--- src/rtl/trap_redirect_ctrl_pkg.sv ---
// Shared constants for the machine-mode trap/return controller: CSR addresses,
// cause codes, mstatus bit positions and the redirect FSM state encoding.
package trap_redirect_ctrl_pkg;

  localparam logic [11:0] CSR_MSTATUS = 12'h300;
  localparam logic [11:0] CSR_MIE     = 12'h304;
  localparam logic [11:0] CSR_MTVEC   = 12'h305;
  localparam logic [11:0] CSR_MEPC    = 12'h341;
  localparam logic [11:0] CSR_MCAUSE  = 12'h342;

  localparam int CAUSE_ILLEGAL = 2;
  localparam int CAUSE_ECALL_M = 11;
  localparam int IRQ_SW        = 3;
  localparam int IRQ_TIMER     = 7;
  localparam int IRQ_EXT       = 11;

  localparam int MSTATUS_MIE  = 3;
  localparam int MSTATUS_MPIE = 7;

  typedef enum logic [1:0] {
    S_IDLE,
    S_FLUSH,
    S_REDIRECT,
    S_DRAIN
  } state_e;

endpackage

--- src/rtl/trap_redirect_ctrl_csr.sv ---
// Machine-mode CSR storage (mstatus, mie, mtvec, mepc, mcause) with read mux and
// trap/mret-vs-software-write arbitration. TRAP_VECTORED_EN keeps mtvec[1:0].
module trap_csr_file
  import trap_redirect_ctrl_pkg::*;
#(
  parameter int               XLEN        = 32,
  parameter logic [XLEN-1:0]  MTVEC_RESET = 32'h0000_0100
) (
  input  logic            clk,
  input  logic            rst,
  input  logic            csr_we,
  input  logic [11:0]     csr_addr,
  input  logic [XLEN-1:0] csr_wdata,
  input  logic            trap_en,
  input  logic [XLEN-1:0] trap_cause,
  input  logic [XLEN-1:0] trap_pc,
  input  logic            mret_en,
  output logic [XLEN-1:0] csr_rdata,
  output logic            mstatus_mie,
  output logic            mie_ext,
  output logic            mie_sw,
  output logic            mie_timer,
  output logic [XLEN-1:0] mtvec,
  output logic [XLEN-1:0] mepc
);

  logic            mie_q, mpie_q;
  logic            mie_ext_q, mie_sw_q, mie_timer_q;
  logic [XLEN-1:0] mtvec_q, mepc_q, mcause_q;
  logic            wr_mstatus, wr_mie, wr_mtvec, wr_mepc, wr_mcause;

  function automatic logic [XLEN-1:0] mtvec_legal(input logic [XLEN-1:0] v);
`ifdef TRAP_VECTORED_EN
    return v;
`else
    return v & ~XLEN'(3);
`endif
  endfunction

  assign wr_mstatus = csr_we && (csr_addr == CSR_MSTATUS);
  assign wr_mie     = csr_we && (csr_addr == CSR_MIE);
  assign wr_mtvec   = csr_we && (csr_addr == CSR_MTVEC);
  assign wr_mepc    = csr_we && (csr_addr == CSR_MEPC);
  assign wr_mcause  = csr_we && (csr_addr == CSR_MCAUSE);

  // Trap/mret side effects override a same-cycle software write to the same CSR.
  always_ff @(posedge clk) begin
    if (rst) begin
      mie_q       <= 1'b0;
      mpie_q      <= 1'b0;
      mie_ext_q   <= 1'b0;
      mie_sw_q    <= 1'b0;
      mie_timer_q <= 1'b0;
      mtvec_q     <= mtvec_legal(MTVEC_RESET);
      mepc_q      <= '0;
      mcause_q    <= '0;
    end else begin
      if (trap_en) begin
        mpie_q <= mie_q;
        mie_q  <= 1'b0;
      end else if (mret_en) begin
        mie_q  <= mpie_q;
        mpie_q <= 1'b1;
      end else if (wr_mstatus) begin
        mie_q  <= csr_wdata[MSTATUS_MIE];
        mpie_q <= csr_wdata[MSTATUS_MPIE];
      end
      if (wr_mie) begin
        mie_ext_q   <= csr_wdata[IRQ_EXT];
        mie_sw_q    <= csr_wdata[IRQ_SW];
        mie_timer_q <= csr_wdata[IRQ_TIMER];
      end
      if (wr_mtvec) mtvec_q <= mtvec_legal(csr_wdata);
      if (trap_en)      mepc_q <= trap_pc & ~XLEN'(3);
      else if (wr_mepc) mepc_q <= csr_wdata;
      if (trap_en)        mcause_q <= trap_cause;
      else if (wr_mcause) mcause_q <= csr_wdata;
    end
  end

  always_comb begin
    csr_rdata = '0;
    case (csr_addr)
      CSR_MSTATUS: begin
        csr_rdata[MSTATUS_MIE]  = mie_q;
        csr_rdata[MSTATUS_MPIE] = mpie_q;
      end
      CSR_MIE: begin
        csr_rdata[IRQ_EXT]   = mie_ext_q;
        csr_rdata[IRQ_SW]    = mie_sw_q;
        csr_rdata[IRQ_TIMER] = mie_timer_q;
      end
      CSR_MTVEC:  csr_rdata = mtvec_q;
      CSR_MEPC:   csr_rdata = mepc_q;
      CSR_MCAUSE: csr_rdata = mcause_q;
      default:    csr_rdata = '0;
    endcase
  end

  assign mstatus_mie = mie_q;
  assign mie_ext     = mie_ext_q;
  assign mie_sw      = mie_sw_q;
  assign mie_timer   = mie_timer_q;
  assign mtvec       = mtvec_q;
  assign mepc        = mepc_q;

endmodule

--- src/rtl/trap_redirect_ctrl.sv ---
// Machine-mode trap/return controller: event arbitration in M, flush/redirect FSM
// feeding PC-select. Vectored interrupts follow TRAP_VECTORED_EN via mtvec[1:0].
module trap_redirect_ctrl
  import trap_redirect_ctrl_pkg::*;
#(
  parameter int              XLEN         = 32,
  parameter logic [XLEN-1:0] MTVEC_RESET  = 32'h0000_0100,
  parameter int              DRAIN_CYCLES = 1
) (
  input  logic            clk,
  input  logic            rst,
  input  logic            valid_m,
  input  logic [XLEN-1:0] pc_m,
  input  logic            ecall_m,
  input  logic            illegal_m,
  input  logic            mret_m,
  input  logic            irq_ext,
  input  logic            irq_sw,
  input  logic            irq_timer,
  input  logic            stall_f,
  input  logic            csr_we,
  input  logic [11:0]     csr_addr,
  input  logic [XLEN-1:0] csr_wdata,
  output logic [XLEN-1:0] csr_rdata,
  output logic            flush,
  output logic            redirect_valid,
  output logic [XLEN-1:0] redirect_pc,
  output logic            trap_taken,
  output logic            mret_taken
);

  state_e          state, state_next;
  logic [1:0]      drain_cnt;
  logic            mstatus_mie, mie_ext, mie_sw, mie_timer;
  logic [XLEN-1:0] mtvec, mepc;
  logic            ext_pend, sw_pend, timer_pend, irq_pending;
  logic [4:0]      irq_code;
  logic            can_eval, exc, trap_en, mret_en;
  logic [XLEN-1:0] trap_cause;
  logic            is_mret_q, is_irq_q;
  logic [4:0]      code_q;

  trap_csr_file #(
    .XLEN        (XLEN),
    .MTVEC_RESET (MTVEC_RESET)
  ) u_csr (
    .clk         (clk),
    .rst         (rst),
    .csr_we      (csr_we),
    .csr_addr    (csr_addr),
    .csr_wdata   (csr_wdata),
    .trap_en     (trap_en),
    .trap_cause  (trap_cause),
    .trap_pc     (pc_m),
    .mret_en     (mret_en),
    .csr_rdata   (csr_rdata),
    .mstatus_mie (mstatus_mie),
    .mie_ext     (mie_ext),
    .mie_sw      (mie_sw),
    .mie_timer   (mie_timer),
    .mtvec       (mtvec),
    .mepc        (mepc)
  );

  // mtvec[1:0] can only be 2'b01 when the vectored build keeps those bits.
  function automatic logic [XLEN-1:0] trap_target(input logic [XLEN-1:0] tvec,
                                                  input logic            irq,
                                                  input logic [4:0]      code);
    logic [XLEN-1:0] base;
    logic            vec;
    base = tvec & ~XLEN'(3);
    vec  = (tvec[1:0] == 2'b01) && irq;
    return base + (vec ? XLEN'({code, 2'b00}) : '0);
  endfunction

  assign ext_pend    = irq_ext & mie_ext;
  assign sw_pend     = irq_sw & mie_sw;
  assign timer_pend  = irq_timer & mie_timer;
  assign irq_pending = mstatus_mie & (ext_pend | sw_pend | timer_pend);
  assign irq_code    = ext_pend ? 5'(IRQ_EXT) : (sw_pend ? 5'(IRQ_SW) : 5'(IRQ_TIMER));

  // Priority: illegal > ecall > mret > interrupt; only sampled in IDLE.
  assign can_eval = (state == S_IDLE) && valid_m && !rst;
  assign exc      = illegal_m | ecall_m;
  assign trap_en  = can_eval && (exc || (!mret_m && irq_pending));
  assign mret_en  = can_eval && !exc && mret_m;

  always_comb begin
    trap_cause = '0;
    if (illegal_m)    trap_cause = XLEN'(CAUSE_ILLEGAL);
    else if (ecall_m) trap_cause = XLEN'(CAUSE_ECALL_M);
    else              trap_cause = {1'b1, {(XLEN-6){1'b0}}, irq_code};
  end

  assign trap_taken = trap_en;
  assign mret_taken = mret_en;

  always_ff @(posedge clk) begin
    if (rst) begin
      state       <= S_IDLE;
      drain_cnt   <= '0;
      redirect_pc <= '0;
      is_mret_q   <= 1'b0;
      is_irq_q    <= 1'b0;
      code_q      <= '0;
    end else begin
      state <= state_next;
      if (trap_en || mret_en) begin
        is_mret_q <= mret_en;
        is_irq_q  <= trap_en && !exc;
        code_q    <= trap_cause[4:0];
      end
      if (state == S_FLUSH)
        redirect_pc <= is_mret_q ? mepc : trap_target(mtvec, is_irq_q, code_q);
      drain_cnt <= (state == S_DRAIN) ? drain_cnt + 2'd1 : 2'd0;
    end
  end

  always_comb begin
    state_next     = state;
    flush          = 1'b0;
    redirect_valid = 1'b0;
    case (state)
      S_IDLE: begin
        if (trap_en || mret_en) state_next = S_FLUSH;
      end
      S_FLUSH: begin
        flush      = 1'b1;
        state_next = S_REDIRECT;
      end
      S_REDIRECT: begin
        flush = 1'b1;
        if (!stall_f) begin
          redirect_valid = 1'b1;
          state_next     = S_DRAIN;
        end
      end
      S_DRAIN: begin
        if (drain_cnt == 2'(DRAIN_CYCLES - 1)) state_next = S_IDLE;
      end
      default: state_next = S_IDLE;
    endcase
  end

endmodule

--- config.mk ---
export PLATFORM = asap7
export DESIGN_NAME = trap_redirect_ctrl
export DESIGN_NICKNAME = d
export VERILOG_FILES = /design/src/rtl/trap_redirect_ctrl_pkg.sv /design/src/rtl/trap_redirect_ctrl_csr.sv /design/src/rtl/trap_redirect_ctrl.sv
export SDC_FILE = /design/constraint.sdc
export NUM_CORES = 1
export LEC_CHECK = 0
export BUFFER_PORTS_ARGS = -buffer_cell BUFx2_ASAP7_75t_R
export CORE_ASPECT_RATIO = 0.7
export CORE_UTILIZATION = 56
export CORNER = TC
export DETAILED_ROUTE_END_ITERATION = 6
export HOLD_SLACK_MARGIN = 3.0
export MAX_ROUTING_LAYER = M5
export PLACE_DENSITY = 0.88
export SLEW_MARGIN = 5
export SYNTH_ARGS = -nofsm -noshare
export SYNTH_HDL_FRONTEND = slang
export SYNTH_SLANG_ARGS = --single-unit
--- constraint.sdc ---
# times in ps, capacitances in fF
create_clock -name clk -period 351 [get_ports clk]
set_clock_uncertainty 5 [all_clocks]
set_input_delay 35.1 -clock clk [delete_from_list [all_inputs] [get_ports clk]]
set_output_delay 35.1 -clock clk [all_outputs]
set_load 0.5 [all_outputs]
--- asap7_excerpts/config.mk ---
# Excerpt of asap7/config.mk
# The design's config.mk overrides what is set with ?=.
export DONT_USE_CELLS          = *x1p*_ASAP7* *xp*_ASAP7*
export DONT_USE_CELLS          += SDF* ICG*
export MIN_ROUTING_LAYER       ?= M2
export MIN_CLK_ROUTING_LAYER   ?= M4
export MAX_ROUTING_LAYER       ?= M7
--- asap7_excerpts/tech.lef ---
# Excerpt of asap7/lef/asap7_tech_1x_201209.lef
LAYER M1
  TYPE ROUTING ;
  DIRECTION VERTICAL ;
  PITCH 0.036 ;
  WIDTH 0.018 ;
END M1
LAYER M2
  TYPE ROUTING ;
  DIRECTION HORIZONTAL ;
  WIDTH 0.018 ;
  PITCH 0.045 0.036 ;
END M2
LAYER M3
  TYPE ROUTING ;
  DIRECTION VERTICAL ;
  PITCH 0.036 ;
  WIDTH 0.018 ;
END M3
LAYER M4
  TYPE ROUTING ;
  DIRECTION HORIZONTAL ;
  PITCH 0.048 ;
  WIDTH 0.024 ;
END M4
LAYER M5
  TYPE ROUTING ;
  DIRECTION VERTICAL ;
  PITCH 0.048 ;
  WIDTH 0.024 ;
END M5
LAYER M6
  TYPE ROUTING ;
  DIRECTION HORIZONTAL ;
  PITCH 0.064 ;
  WIDTH 0.032 ;
END M6
LAYER M7
  TYPE ROUTING ;
  DIRECTION VERTICAL ;
  PITCH 0.064 ;
  WIDTH 0.032 ;
  TYPE ROUTING ;
  DIRECTION VERTICAL ;
END M7
# Excerpt of asap7/lef/asap7sc7p5t_28_R_1x_220121a.lef
SITE asap7sc7p5t
  CLASS CORE ;
  SIZE 0.054 BY 0.270 ;
END asap7sc7p5t
--- asap7_excerpts/setRC.tcl ---
# Excerpt of asap7/setRC.tcl
# Resistance in kohm and capacitance in fF, per um of wire. Final timing uses extracted values instead.
set_layer_rc -layer M2 -resistance 4.62311E-02 -capacitance 1.84542E-01
set_layer_rc -layer M3 -resistance 3.63251E-02 -capacitance 1.53955E-01
set_layer_rc -layer M4 -resistance 2.03083E-02 -capacitance 1.89434E-01
set_layer_rc -layer M5 -resistance 1.93005E-02 -capacitance 1.71593E-01
set_layer_rc -layer M6 -resistance 1.18619E-02 -capacitance 1.76146E-01
set_layer_rc -layer M7 -resistance 1.25311E-02 -capacitance 1.47030E-01
set_wire_rc -signal -resistance 3.23151E-02 -capacitance 1.73323E-01
set_wire_rc -clock -resistance 5.13971E-02 -capacitance 1.44549E-01
--- asap7_excerpts/cells.lib ---
/* Parts of the Liberty data used for synthesis and timing (excerpt, values as in the source). It
   holds, for a selection of cell families, the type with the most total area after synthesis (run
   1). Some cells of the worst setup path after layout (run 1) are included. Some of that path's
   arcs have their delay table, in full. All files have the units and conditions of the first.
   Everything else is left out. */
/* asap7/lib/NLDM/asap7sc7p5t_INVBUF_RVT_TT_nldm_220122.lib.gz */
library (asap7sc7p5t_INVBUF_RVT_TT_nldm_211120) {
  delay_model : table_lookup;
  capacitive_load_unit (1,ff);
  leakage_power_unit : "1pW";
  time_unit : "1ps";
  voltage_unit : "1V";
  input_threshold_pct_fall : 50;
  input_threshold_pct_rise : 50;
  nom_temperature : 25;
  nom_voltage : 0.7;
  output_threshold_pct_fall : 50;
  output_threshold_pct_rise : 50;
  slew_lower_threshold_pct_fall : 10;
  slew_lower_threshold_pct_rise : 10;
  slew_upper_threshold_pct_fall : 90;
  slew_upper_threshold_pct_rise : 90;
  operating_conditions (PVT_0P7V_25C) {
    process : 1;
    temperature : 25;
    voltage : 0.7;
  }
  lu_table_template (delay_template_7x7_x1) {
    variable_1 : input_net_transition;
    variable_2 : total_output_net_capacitance;
  }
  cell (BUFx2_ASAP7_75t_R) {
    area : 0.0729;
    pin (Y) {
      direction : output;
      function : "A";
      timing () {
        related_pin : "A";
        timing_sense : positive_unate;
        timing_type : combinational;
        cell_rise (delay_template_7x7_x1) {
          index_1 ("5, 10, 20, 40, 80, 160, 320");
          index_2 ("1.44, 2.88, 5.76, 11.52, 23.04, 46.08, 92.16");
          values ( \
            "17.1391, 20.4947, 26.5415, 38.1179, 60.9729, 106.576, 197.685", \
            "18.9382, 22.2233, 28.3809, 39.8884, 62.7182, 108.327, 199.436", \
            "22.2077, 25.515, 31.5351, 43.0399, 65.9169, 111.526, 202.637", \
            "27.6291, 31.04, 37.1229, 48.6769, 71.4952, 117.088, 208.215", \
            "34.9755, 38.488, 44.615, 56.2311, 79.1033, 124.755, 215.846", \
            "44.65, 48.4698, 54.6971, 66.3408, 89.2373, 135.164, 226.117", \
            "56.8816, 61.3067, 67.9985, 79.7046, 102.412, 148.057, 239.265" \
          );
        }
      }
    }
    pin (A) {
      direction : input;
      capacitance : 0.534279;
    }
  }
}
/* asap7/lib/NLDM/asap7sc7p5t_OA_RVT_TT_nldm_211120.lib.gz */
library (asap7sc7p5t_OA_RVT_TT_nldm_211120) {
  cell (OA211x2_ASAP7_75t_R) {
    area : 0.11664;
    leakage_power () {
      value : 158.446;
    }
    pin (Y) {
      direction : output;
      function : "(A1 * B * C) + (A2 * B * C)";
    }
    pin (A1) {
      direction : input;
      capacitance : 0.488092;
    }
    pin (A2) {
      direction : input;
      capacitance : 0.516908;
    }
    pin (B) {
      direction : input;
      capacitance : 0.393812;
    }
    pin (C) {
      direction : input;
      capacitance : 0.404454;
    }
  }
}
/* asap7/lib/NLDM/asap7sc7p5t_SEQ_RVT_TT_nldm_220123.lib */
library (asap7sc7p5t_SEQ_RVT_TT_nldm_220123) {
  lu_table_template (delay_template_7x7) {
    variable_1 : input_net_transition;
    variable_2 : total_output_net_capacitance;
  }
  cell (DFFHQNx1_ASAP7_75t_R) {
    area : 0.2916;
    leakage_power () {
      value : 229.737;
    }
    pin (QN) {
      direction : output;
      function : "IQN";
      timing () {
        related_pin : "CLK";
        timing_sense : non_unate;
        timing_type : rising_edge;
        cell_rise (delay_template_7x7) {
          index_1 ("5, 10, 20, 40, 80, 160, 320");
          index_2 ("0.72, 1.44, 2.88, 5.76, 11.52, 23.04, 46.08");
          values ( \
            "46.8856, 51.7585, 59.6949, 73.0025, 96.6372, 142.289, 233.065", \
            "48.6113, 53.4897, 61.4278, 74.7336, 98.3684, 144.016, 234.801", \
            "51.8696, 56.7494, 64.6866, 77.9935, 101.628, 147.28, 238.056", \
            "57.2704, 62.1524, 70.0953, 83.3979, 107.046, 152.682, 243.462", \
            "64.7174, 69.5804, 77.5282, 90.8352, 114.478, 160.117, 250.894", \
            "74.8327, 79.7006, 87.6505, 100.964, 124.6, 170.263, 261.046", \
            "88.0252, 92.9301, 100.866, 114.184, 137.832, 183.475, 274.383" \
          );
        }
      }
    }
    pin (CLK) {
      direction : input;
      capacitance : 0.474736;
    }
    pin (D) {
      direction : input;
      capacitance : 0.558822;
    }
    ff (IQN,IQNN) {
      clocked_on : "CLK";
      next_state : "!D";
    }
  }
}
/* asap7/lib/NLDM/asap7sc7p5t_SIMPLE_RVT_TT_nldm_211120.lib.gz */
library (asap7sc7p5t_SIMPLE_RVT_TT_nldm_211120) {
  lu_table_template (delay_template_7x7_x1) {
    variable_1 : input_net_transition;
    variable_2 : total_output_net_capacitance;
  }
  cell (AND3x1_ASAP7_75t_R) {
    area : 0.08748;
    pin (Y) {
      direction : output;
      function : "(A * B * C)";
      timing () {
        related_pin : "B";
        timing_sense : positive_unate;
        timing_type : combinational;
        cell_rise (delay_template_7x7_x1) {
          index_1 ("5, 10, 20, 40, 80, 160, 320");
          index_2 ("0.72, 1.44, 2.88, 5.76, 11.52, 23.04, 46.08");
          values ( \
            "22.9573, 26.7061, 33.1734, 44.982, 67.8443, 113.285, 204.001", \
            "24.1001, 27.8392, 34.2918, 46.1185, 68.9829, 114.424, 205.138", \
            "26.3619, 30.0796, 36.5231, 48.3377, 71.2109, 116.645, 207.375", \
            "30.2558, 34.1009, 40.6426, 52.5282, 75.4107, 120.863, 211.598", \
            "36.0929, 39.9638, 46.6283, 58.6928, 81.8073, 127.282, 218.033", \
            "44.0733, 48.1499, 54.9234, 67.0659, 90.2441, 136.11, 226.82", \
            "55.2132, 59.7234, 66.812, 79.244, 102.313, 148.075, 239.221" \
          );
        }
      }
    }
    pin (A) {
      direction : input;
      capacitance : 0.589755;
    }
    pin (B) {
      direction : input;
      capacitance : 0.553015;
    }
    pin (C) {
      direction : input;
      capacitance : 0.55229;
    }
  }
  cell (NAND2x1_ASAP7_75t_R) {
    area : 0.08748;
    leakage_power () {
      value : 91.2355;
    }
    pin (Y) {
      direction : output;
      function : "(!A) + (!B)";
    }
    pin (A) {
      direction : input;
      capacitance : 0.990183;
    }
    pin (B) {
      direction : input;
      capacitance : 0.990331;
    }
  }
}
# == Cells and area after synthesis (run 1), for the excerpt's cell types ==
# synth_cells_by_type
cell,n,total_area_um2
DFFHQNx1,136,39.658
OA211x2,98,11.431
NAND2x1,93,8.136
BUFx2,40,2.916
AND3x1,15,1.312
types not in the excerpt (31),365,36.654
total,747,100.106

# == Cell delays on the worst setup path of the routed design (run 1) ==
# Extracted parasitics: loads include the wires, and delays are computed at the effective capacitance, not at the whole load.
# layout_path_start
kind,register -> output
launch_clk_at_ps,83.5
# layout_arcs
cell,arc,edge_in_out,input_wire_delay_ps,in_slew_ps,fanout,load_fF,arc_delay_ps
DFFHQNx1,CLK -> QN,rise -> rise,0.0,15.2,5,3.90,67.7
AND2x2,B -> Y,rise -> rise,0.1,46.6,5,3.51,35.1
AND3x1,C -> Y,rise -> rise,0.8,22.1,5,3.11,37.4
AND3x1,B -> Y,rise -> rise,0.3,33.8,4,4.13,44.3
BUFx2,A -> Y,rise -> rise,0.5,43.2,1,0.78,26.6
# layout_capture
arrival_time_ps,296.4
t_required_ps,310.9
path_slack_ps,14.5

==> results of run 1 <==
[kinds of logic after synthesis]
| logic type | after synthesis | synth area share |
|---|---|---|
| buf+inv | 141 | 0.09117 |
| simple gates | 224 | 0.2029 |
| compound gates | 246 | 0.3098 |
| flops | 136 | 0.3962 |
[metal layers]
layer | vias to the layer above | track usage | part of all wire | wire length (um)
M1 | 3251 | - | - | -
M2 | 4533 | 0.3172 | 0.35 | 929
M3 | 772 | 0.2658 | 0.47 | 1249
M4 | 105 | 0.04752 | 0.15 | 384
M5 | 0 | 0.03045 | 0.030 | 78
M6 | 0 | - | 0 | 0
M7 | - | - | 0 | 0
[sequential cells by signal, summed over array words and instances, names as in the netlist]
signal             count
drain_cnt              2
u_csr.mie_ext          1
u_csr.mepc            32
u_csr.mpie_q           1
u_csr.mie_sw           1
is_mret_q              1
redirect_pc           32
u_csr.mcause_q        32
u_csr.mie_timer        1
u_csr.mstatus_mie      1
state                  2
u_csr.mtvec           30
[worst register-to-register path: cells and delay by family (launching register included)]
kind | cells | stage delay (ps)
simple gates | 2 | 77
compound gates | 2 | 59
buf+inv | 4 | 103
flops | 1 | 68
[Yosys cell counts]
master,count
AO21x1,15
AO22x1,2
NAND2x2,1
AO32x1,22
AND3x1,15
OR4x1,5
AND4x1,7
AOI211x1,30
AND5x1,5
AOI22x1,1
OR3x1,14
OA21x2,27
OR5x1,1
NOR2x1,13
OA22x2,17
OA211x2,98
OR2x2,58
BUFx6f,9
OAI21x1,18
OR3x2,1
OA221x2,1
OR4x2,3
AO222x2,1
AND2x2,4
BUFx3,13
OR5x2,3
NOR3x1,1
INVx2,11
INVx1,66
BUFx4f,2
NAND2x1,93
OAI22x1,3
DFFHQNx1,136
AOI21x1,1
BUFx2,40
OA222x2,10
[power by group through the flow]
| stage | Clock (mW) | Sequential [mW] | Combinational (mW) |
|---|---|---|---|
| CTS | 0.546 | 0.500 | 0.135 |
| finish | 0.548 | 0.500 | 0.137 |
| detailed placement | 0 | 0.514 | 0.103 |
| global placement | 0 | 0.514 | 0.102 |
| global route | 0.562 | 0.500 | 0.143 |
| floorplan | 0 | 0.512 | 0.0669 |
[cell type report]
type,count,area share
Multi-Input combinational cell,470,0.4006
Sequential cell,136,0.3095
Timing Repair Buffer,332,0.1942
Clock buffer,28,0.04586
Inverter,77,0.02777
Tap cell,82,0.01866
Clock inverter,4,0.002959
Timing Repair inverter,1,0.0004552
[repair_timing]
action / in CTS / in global routing
hold endpoints to repair: 98 / 3
gates resized for setup: 2 / 0
setup endpoints to repair: 1 / 0
hold buffers: 152 / 2
setup buffers: 1 / 0
[how the worst max path moves through the flow]
stage	cells after the start	slack [ps]	end
after floorplan	7	63	csr_rdata[15]
after global placement	8	24	csr_rdata[28]
after detailed placement	8	23	csr_rdata[4]
after CTS	4	15	mret_taken
after global routing	4	2	mret_taken
final	4	15	mret_taken
==> run metrics, run 1 <==
status complete, no violations; CTS Buf Count 17; post-synthesis sequential area ratio 0.3962; Mapped Area between 100 and 150 um^2; multi-input logic area about 51 um^2; Die ar. roughly 240 um^2; Mean Syn Cell Area 0.1340 um^2; Setup WS pre-CTS 23.22 ps; CTS tree done; PnR Total Power about 1.2 mW; Arr. time, crit path slightly below 300 ps; pin count of the biggest net entering global routing 44; vias in the first global route 7,994; area of the core around 180 um^2; Area Growth Syn to Fin 27.98%; Crit Path Class flop to output port; final instance area ~130 um^2; synthesis-stage register bit count 136; first drt pass iteration count 3; vias per cell approximately 7.7; Crit. End Element output port; Fill cells roughly 760; IO Port Bufs between 150 and 200; Clk network pwr share 0.462; Sw Pwr about 0.27 mW; r2r worst-path depth 8; proportion of layout cells with a drive suffix above 1 0.5725; Leakage between 100 and 150 nW; placed insts between 900 and 1k; Max Buffers Root-to-Sink 2; Int Pwr 0.9124 mW; Mapped Nets roughly 830; Fin. Hold Viols 0; DP HPWL about 1600 um; Tcrit/Tclk final 0.9586; clk sink count between 100 and 150; n_diodes 0; Sw Ratio 0.2298; RSZ-0062 raised after global routing false; setup TNS 0 ps; crit path launch state[1]; worst hold slack about 11 ps; R2R Setup Slk around 25 ps; Power per Cell Area roughly 9200 nW/um^2; crit path cell chain AND2x2 > AND3x1 > AND3x1 > BUFx2; GRT Util Overall 0.1761; CP Launch Type flop; setup violators final 0; slowest cell on the critical path DFFHQNx1; wire length per cell about 2.3 um; Sequential Power Share 0.422; register area about 40 um^2; placed cell area 110.5 um^2; Layout Nets about 1.1k; H-tree Lvls 4; clk root buf BUFx4; hold path endpoint u_csr.mcause_q[2]; Min-Delay Startpoint irq_sw; Rel. slew slack 0.5923; first-pass GRT wire length between 4000 and 5000 um; R2R Path Start state[1]; Synth cell types 36; slack of the critical path 14.54 ps; min cycle time layout roughly 340 ps; initial drt markers 203; Clk Latency, worst-skew pair 84 ps; antenna-violating nets left 0; Area contributors post-synth DFFHQNx1, OA211x2, NAND2x1; clk slew on worst S/H paths 15 ps; combinational power share 0.116; Buf/Inv on CP 1; die height between 10 and 15 um; Max Fanout on Critical Path 5; Syn Inst Count approximately 750; max-cap viol count 0; most common cell after layout, fill and taps aside BUFx2; CP peak stage delay 68 ps; Initial Util 0.5677; cell accounting for the most synthesized area DFFHQNx1; Hold Path Cell Cnt 4; Vias just under 9k; peak supply drop 0.006789 V; number of synthesis warnings 1; DRC 0; Worst Tran Pin Value between 100 and 150 ps; WP data required 311 ps; Post-Route WL 2641 um; Final GP Congestion 0.6050; GR Overflow Total 0; row count slightly above 40; most frequent cells in the layout BUFx2, DFFHQNx1, OA211x2, NAND2x1, INVx1; I/O pins ~160; hold crit path type input pin to flop; fin cells between 1k and 1.5k; final core occ 0.7265; post-synth top area share 0.3962; delay-heaviest family, CP simple AND/OR/NAND/NOR gates; most used cell, CP AND3x1; Max Clk Rate 2.972 GHz; Slew Limit Fails 0; FF-to-FF End u_csr.mepc[8]; Die Wd about 18 um
Power figures use the tool's default switching activity.
==> run 2, diff against run 1 <==
--- a/config.mk
+++ b/config.mk
@@ -7,12 +7,13 @@
 export LEC_CHECK = 0
 export BUFFER_PORTS_ARGS = -buffer_cell BUFx2_ASAP7_75t_R
 export CORE_ASPECT_RATIO = 0.7
-export CORE_UTILIZATION = 56
+export CORE_UTILIZATION = 58
 export CORNER = TC
+export CTS_BUF_LIST = BUFx2_ASAP7_75t_R
 export DETAILED_ROUTE_END_ITERATION = 6
 export HOLD_SLACK_MARGIN = 3.0
 export MAX_ROUTING_LAYER = M5
-export PLACE_DENSITY = 0.88
+export PLACE_DENSITY = 0.9
 export SLEW_MARGIN = 5
 export SYNTH_ARGS = -nofsm -noshare
 export SYNTH_HDL_FRONTEND = slang
==> run 2 against run 1 <==
First-iteration DRC count up 33%; power down 26%; global-route usage up 0.24 points; die area down 3.0%; via count up 2.1%; clock power down 55%; worst setup slack worse by 2.0 ps; sequential share of layout area up 0.45 points; non-clock buffer count up 24.
==> run metrics, run 2 (same netlist as run 1, synthesis figures left out) <==
hold crit path type input pin to flop (unchanged); Initial Util 0.5919 (was 0.5677); peak supply drop 0.003755 V (was 0.006789 V); Max Fanout on Critical Path 16 (was 5); FF-to-FF End u_csr.mepc[17] (was u_csr.mepc[8]); register area 39.66 um^2 (unchanged); Fill cells 725 (was 755); clk slew on worst S/H paths 37 ps (was 15 ps); Crit Path Class flop to output port (unchanged); first drt pass iteration count 4 (was 3); Max Clk Rate 2.954 GHz (was 2.972 GHz); CTS Buf Count 17 (unchanged); Area Growth Syn to Fin 26.14% (was 27.98%); DRC 0 (unchanged); antenna-violating nets left 0 (unchanged); CP Launch Type flop (unchanged); Power per Cell Area 6978 nW/um^2 (was 9248 nW/um^2); Rel. slew slack 0.5746 (was 0.5923); n_diodes 0 (unchanged); Leakage 122.8 nW (was 127.6 nW); I/O pins 155 (unchanged); Clk Latency, worst-skew pair 85 ps (was 84 ps); H-tree Lvls 4 (unchanged); first-pass GRT wire length 4043 um (was 4114 um); CTS tree done (unchanged); Slew Limit Fails 0 (unchanged); Final GP Congestion 0.6066 (was 0.6050); M4 routed WL 366 um (was 384 um); R2R Setup Slk 21 ps (was 25 ps); clk sink count 136 (unchanged); Die Wd 17.70 um (was 17.98 um); Die ar. 230.0 um^2 (was 237.1 um^2); Hold Path Cell Cnt 4 (unchanged); WL M2 955 um (was 929 um); Worst Tran Pin Value 136.1 ps (was 130.5 ps); initial drt markers 269 (was 203); multi-input logic area 51.38 um^2 (was 51.32 um^2); Vias 8,840 (was 8,661); setup violators final 0 (unchanged); most frequent cells in the layout BUFx2, DFFHQNx1, OA211x2, NAND2x1, INVx1 (unchanged); GRT Util Overall 0.1784 (was 0.1761); slowest cell on the critical path DFFHQNx1 (unchanged); row count 40 (was 41); Tcrit/Tclk final 0.9644 (was 0.9586); crit path cell chain INVx1 > AO222x2 > AOI21x1 > INVx5 > BUFx2 (was AND2x2 > AND3x1 > AND3x1 > BUFx2); status complete, no violations (unchanged); max-cap viol count 0 (unchanged); min cycle time layout 338.5 ps (was 336.5 ps); Fin. Hold Viols 0 (unchanged); Min-Delay Startpoint valid_m (was irq_sw); Buf/Inv on CP 3 (was 1); Layout Nets 1,146 (was 1,122); RSZ-0062 raised after global routing false (unchanged); R2R Path Start u_csr.mie_sw (was state[1]); die height 12.99 um (was 13.19 um); hold path endpoint state[0] (was u_csr.mcause_q[2]); vias in the first global route 8,063 (was 7,994); Crit. End Element output port (unchanged); slack of the critical path 12.49 ps (was 14.54 ps); vias per cell 7.674 (was 7.665); Post-Route WL 2664 um (was 2641 um); r2r worst-path depth 8 (unchanged); Max Buffers Root-to-Sink 2 (unchanged); delay-heaviest family, CP compound AO/OA/AOI/OAI gates (was simple AND/OR/NAND/NOR gates); GR Overflow Total 0 (unchanged); DP HPWL 1598 um (was 1621 um); clk root buf BUFx2 (was BUFx4); wire length per cell 2.313 um (was 2.337 um); Arr. time, crit path 298 ps (was 296 ps); IO Port Bufs 152 (unchanged); routed length on M3 1250 um (was 1249 um); Setup WS pre-CTS 23.39 ps (was 23.22 ps); proportion of layout cells with a drive suffix above 1 0.5821 (was 0.5725); pin count of the biggest net entering global routing 55 (was 44); setup TNS 0 ps (unchanged); most common cell after layout, fill and taps aside BUFx2 (unchanged); WP data required 311 ps (about the same); CP peak stage delay 66 ps (was 68 ps); area of the core 169.1 um^2 (was 176.3 um^2)
## run 2: per-layer routing
layer	track usage	vias to the layer above	share of wire
M4	0.04370	124	0.14
M7	-	-	0
M1	-	3299	-
M5	0.03508	0	0.034
M6	-	0	0
M3	0.2644	790	0.47
M2	0.3261	4627	0.36
## run 2: cell type report
type | count | share of cell area
flip-flops and latches | 136 | 0.3141
well taps | 80 | 0.01847
repair buffers | 356 | 0.2118
multi-input cells | 470 | 0.4069
clock inverters | 14 | 0.009699
inverters | 77 | 0.02829
repair inverters | 1 | 0.0004618
clock buffers | 18 | 0.01039
## run 2: worst max-delay path by stage
stage                             start              to  slack (ps)  depth (start not counted)
after CTS                 u_csr.mie_ext  u_csr.mepc[20]          11                          8
after floorplan             csr_addr[8]   csr_rdata[15]          63                          7
after detailed placement    csr_addr[8]    csr_rdata[9]          23                          8
final                      u_csr.mie_sw      trap_taken          12                          5
after global placement      csr_addr[8]    csr_rdata[9]          24                          8
after global routing       u_csr.mie_sw      trap_taken         0.3                          5
## run 2: tightest hold or removal path, stage by stage
cell and delay [ps]:
BUFx2 18, AND4x1 16, AO22x1 25, OA21x2 25
## run 2: power by group
part,switching [mW],total [mW],internal [mW],leakage (nW)
clock network,0.178,0.245,0.0663,2.29
logic,0.0639,0.143,0.0791,90.5
registers,0.0141,0.493,0.479,30.0
total,0.256,0.881,0.625,123
## run 2: per-stage QoR
stage	hold slack (ps)	instance area [um^2]	std cells	power (mW)	utilization
2_1_floorplan	37.06	100.1	747	0.5791	-
3_3_place_gp	53.15	110.4	939	0.6172	0.6529
3_5_place_dp	53.02	110.4	939	0.6182	0.6529
4_1_cts	3.174	124.5	1128	0.8702	0.7359
5_1_grt	2.645	126.3	1152	0.9003	0.7466
6_report	9.731	126.3	1152	0.8812	0.7466
## run 2: what timing repair did
action / 4_1_cts / 5_1_grt
hold buffers: 155 / 23
setup buffers: 1 / 1
pin swaps: 1 / 0
hold endpoints to repair: 102 / 32
gates resized for setup: 3 / 1
endpoints found under the setup margin: 1 / 14
gates cloned: 1 / 0
==> run 3, diff against run 2 <==
--- a/config.mk
+++ b/config.mk
@@ -6,7 +6,9 @@
 export NUM_CORES = 1
 export LEC_CHECK = 0
 export BUFFER_PORTS_ARGS = -buffer_cell BUFx2_ASAP7_75t_R
+export CAP_MARGIN = 20
 export CORE_ASPECT_RATIO = 0.7
+export CORE_MARGIN = 2
 export CORE_UTILIZATION = 58
 export CORNER = TC
 export CTS_BUF_LIST = BUFx2_ASAP7_75t_R
==> run 3 against run 2 <==
Via count up 4.3%; core utilization is 3.6 points higher; register-to-register slack got worse by 12 ps; worst setup slack got worse by 3.6 ps; flip-flop and latch count is the same; routed wire length rose by 11%; combinational power increased by 6%; sequential share of layout area fell by 1.3 points; global-route usage fell by 3.1 points; largest cell class unchanged; largest power group unchanged; highest routed layer unchanged.
==> run metrics, run 3 (same netlist as run 1, synthesis figures left out) <==
setup violators final 0 (unchanged); CTS tree done (unchanged); Leakage 130.0 nW (was 122.8 nW); setup TNS 0 ps (unchanged); Area Growth Syn to Fin 31.69% (was 26.14%); Fill cells 675 (was 725); DRC 0 (unchanged); R2R Setup Slk 9 ps (was 21 ps); Clk network pwr share 0.302 (was 0.278); slack of the critical path 8.843 ps (was 12.49 ps); n_diodes 0 (unchanged); placed insts 941 (was 939); CTS Buf Count 17 (unchanged); die height 14.99 um (was 12.99 um); Arr. time, crit path 411 ps (was 298 ps); FF-to-FF End u_csr.mepc[8] (was u_csr.mepc[17]); I/O pins 155 (unchanged); GRT Util Overall 0.1469 (was 0.1784); R2R Path Start u_csr.mie_ext (was u_csr.mie_sw); Post-Route WL 2963 um (was 2664 um); H-tree Lvls 4 (unchanged); register area 39.66 um^2 (unchanged); fin cells 1,216 (was 1,152); PnR Total Power 0.9238 mW (was 0.8812 mW); Hold Path Cell Cnt 5 (was 4); hold crit path type input pin to flop (unchanged); CP Launch Type flop (unchanged); placed cell area 110.5 um^2 (was 110.4 um^2); r2r worst-path depth 9 (was 8); Fin. Hold Viols 0 (unchanged); multi-input logic area 51.38 um^2 (unchanged); Tcrit/Tclk final 0.9748 (was 0.9644); antenna-violating nets left 0 (unchanged); clk sink count 136 (unchanged); DP HPWL 1796 um (was 1598 um); Setup WS pre-CTS 18.63 ps (was 23.39 ps); Layout Nets 1,210 (was 1,146); WP data required 420 ps (was 311 ps); vias per cell 7.584 (was 7.674); Initial Util 0.5939 (was 0.5919); worst hold slack 9.025 ps (was 9.731 ps); vias in the first global route 8,280 (was 8,063); Die ar. 295.4 um^2 (was 230.0 um^2); Power per Cell Area 7008 nW/um^2 (was 6978 nW/um^2); Die Wd 19.70 um (was 17.70 um); Max Clk Rate 2.923 GHz (was 2.954 GHz); Vias 9,222 (was 8,840); first-pass GRT wire length 4344 um (was 4043 um); area of the core 168.5 um^2 (was 169.1 um^2); most common cell after layout, fill and taps aside BUFx2 (unchanged); RSZ-0062 raised after global routing false (unchanged); hold path endpoint u_csr.mepc[4] (was state[0]); first drt pass iteration count 4 (unchanged); Crit Path Class flop to flop (was flop to output port); initial drt markers 291 (was 269); Worst Tran Pin Value 133.2 ps (was 136.1 ps); most frequent cells in the layout BUFx2, DFFHQNx1, OA211x2, NAND2x1, INVx1 (unchanged); clk slew on worst S/H paths 42 ps (was 37 ps); row count 40 (unchanged); wire length per cell 2.437 um (was 2.313 um); Max Buffers Root-to-Sink 2 (unchanged); max-cap viol count 0 (unchanged); Sequential Power Share 0.534 (was 0.560); Slew Limit Fails 0 (unchanged); Min-Delay Startpoint pc_m[4] (was valid_m); combinational power share 0.165 (was 0.162); Rel. slew slack 0.5838 (was 0.5746); pin count of the biggest net entering global routing 48 (was 55); proportion of layout cells with a drive suffix above 1 0.6065 (was 0.5821); Int Pwr 0.6383 mW (was 0.6248 mW); Sw Ratio 0.3089 (was 0.2909); IO Port Bufs 152 (unchanged); Clk Latency, worst-skew pair 87 ps (was 85 ps); Final GP Congestion 0.6185 (was 0.6066); min cycle time layout 342.2 ps (was 338.5 ps); Max Fanout on Critical Path 27 (was 16); clk root buf BUFx2 (unchanged); final core occ 0.7822 (was 0.7466); final instance area 131.8 um^2 (was 126.3 um^2); peak supply drop 0.003747 V (was 0.003755 V); Crit. End Element flop (was output port); GR Overflow Total 0 (unchanged); status complete, no violations (unchanged); Sw Pwr 0.2854 mW (was 0.2563 mW)
==> run 3: cell types whose count changed in the layout (fill, tap and decap cells not counted) <==
cell,delta
BUFx2,+54
BUFx3,+11
INVx2,-8
INVx3,+3
INVx4,+3
CKINVDCx6p67,+2
INVx6,+2
BUFx6f,-1
INVx1,-1
INVx5,-1
==> run 3: layer usage <==
metal / track usage / routed length (um)
M2: 0.2581 / 969
M3: 0.2129 / 1402
M4: 0.05170 / 482
M5: 0.02875 / 108
M6: - / 0
M7: - / 0
==> run 3: final cells by class <==
type	count	area share
Multi-Input combinational cell	470	0.3897
Clock buffer	17	0.009401
Sequential cell	136	0.3008
Tap cell	80	0.01770
Clock inverter	15	0.01593
Inverter	77	0.02699
Timing Repair Buffer	421	0.2394
==> run 3: worst max-delay path by stage <==
stage / startpoint / end / slack, ps / cells past startpoint
3_3_place_gp: csr_addr[8] / csr_rdata[28] / 19 / 8
3_5_place_dp: csr_addr[8] / csr_rdata[28] / 19 / 8
6_report: u_csr.mie_ext / u_csr.mepc[8] / 9 / 9
4_1_cts: u_csr.mie_ext / trap_taken / 0.2 / 6
5_1_grt: state[0] / u_csr.mcause_q[5] / 5 / 9
2_1_floorplan: csr_addr[8] / csr_rdata[15] / 63 / 7
==> run 3: what timing repair did <==
item	4_1_cts	5_1_grt
gates resized for setup	1	2
setup buffers	6	5
setup endpoints to repair	1	1
hold endpoints to repair	103	64
pin swaps	1	2
hold buffers	180	53
==> run 3: critical path: stages, from the launching register on <==
cell and delay, ps:
DFFHQNx1 68, INVx2 13, AO222x2 50, AOI21x1 24, BUFx3 24, BUFx3 17, AND2x2 22, BUFx3 40
AO32x1 37, BUFx2 19
==> run 3: power groups by stage <==
stage          clock network (mW)  registers [mW]  logic, mW
2_1_floorplan                   0           0.512     0.0669
3_3_place_gp                    0           0.514      0.103
3_5_place_dp                    0           0.514      0.104
4_1_cts                     0.274           0.492      0.138
5_1_grt                     0.289           0.494      0.159
6_report                    0.279           0.493      0.152
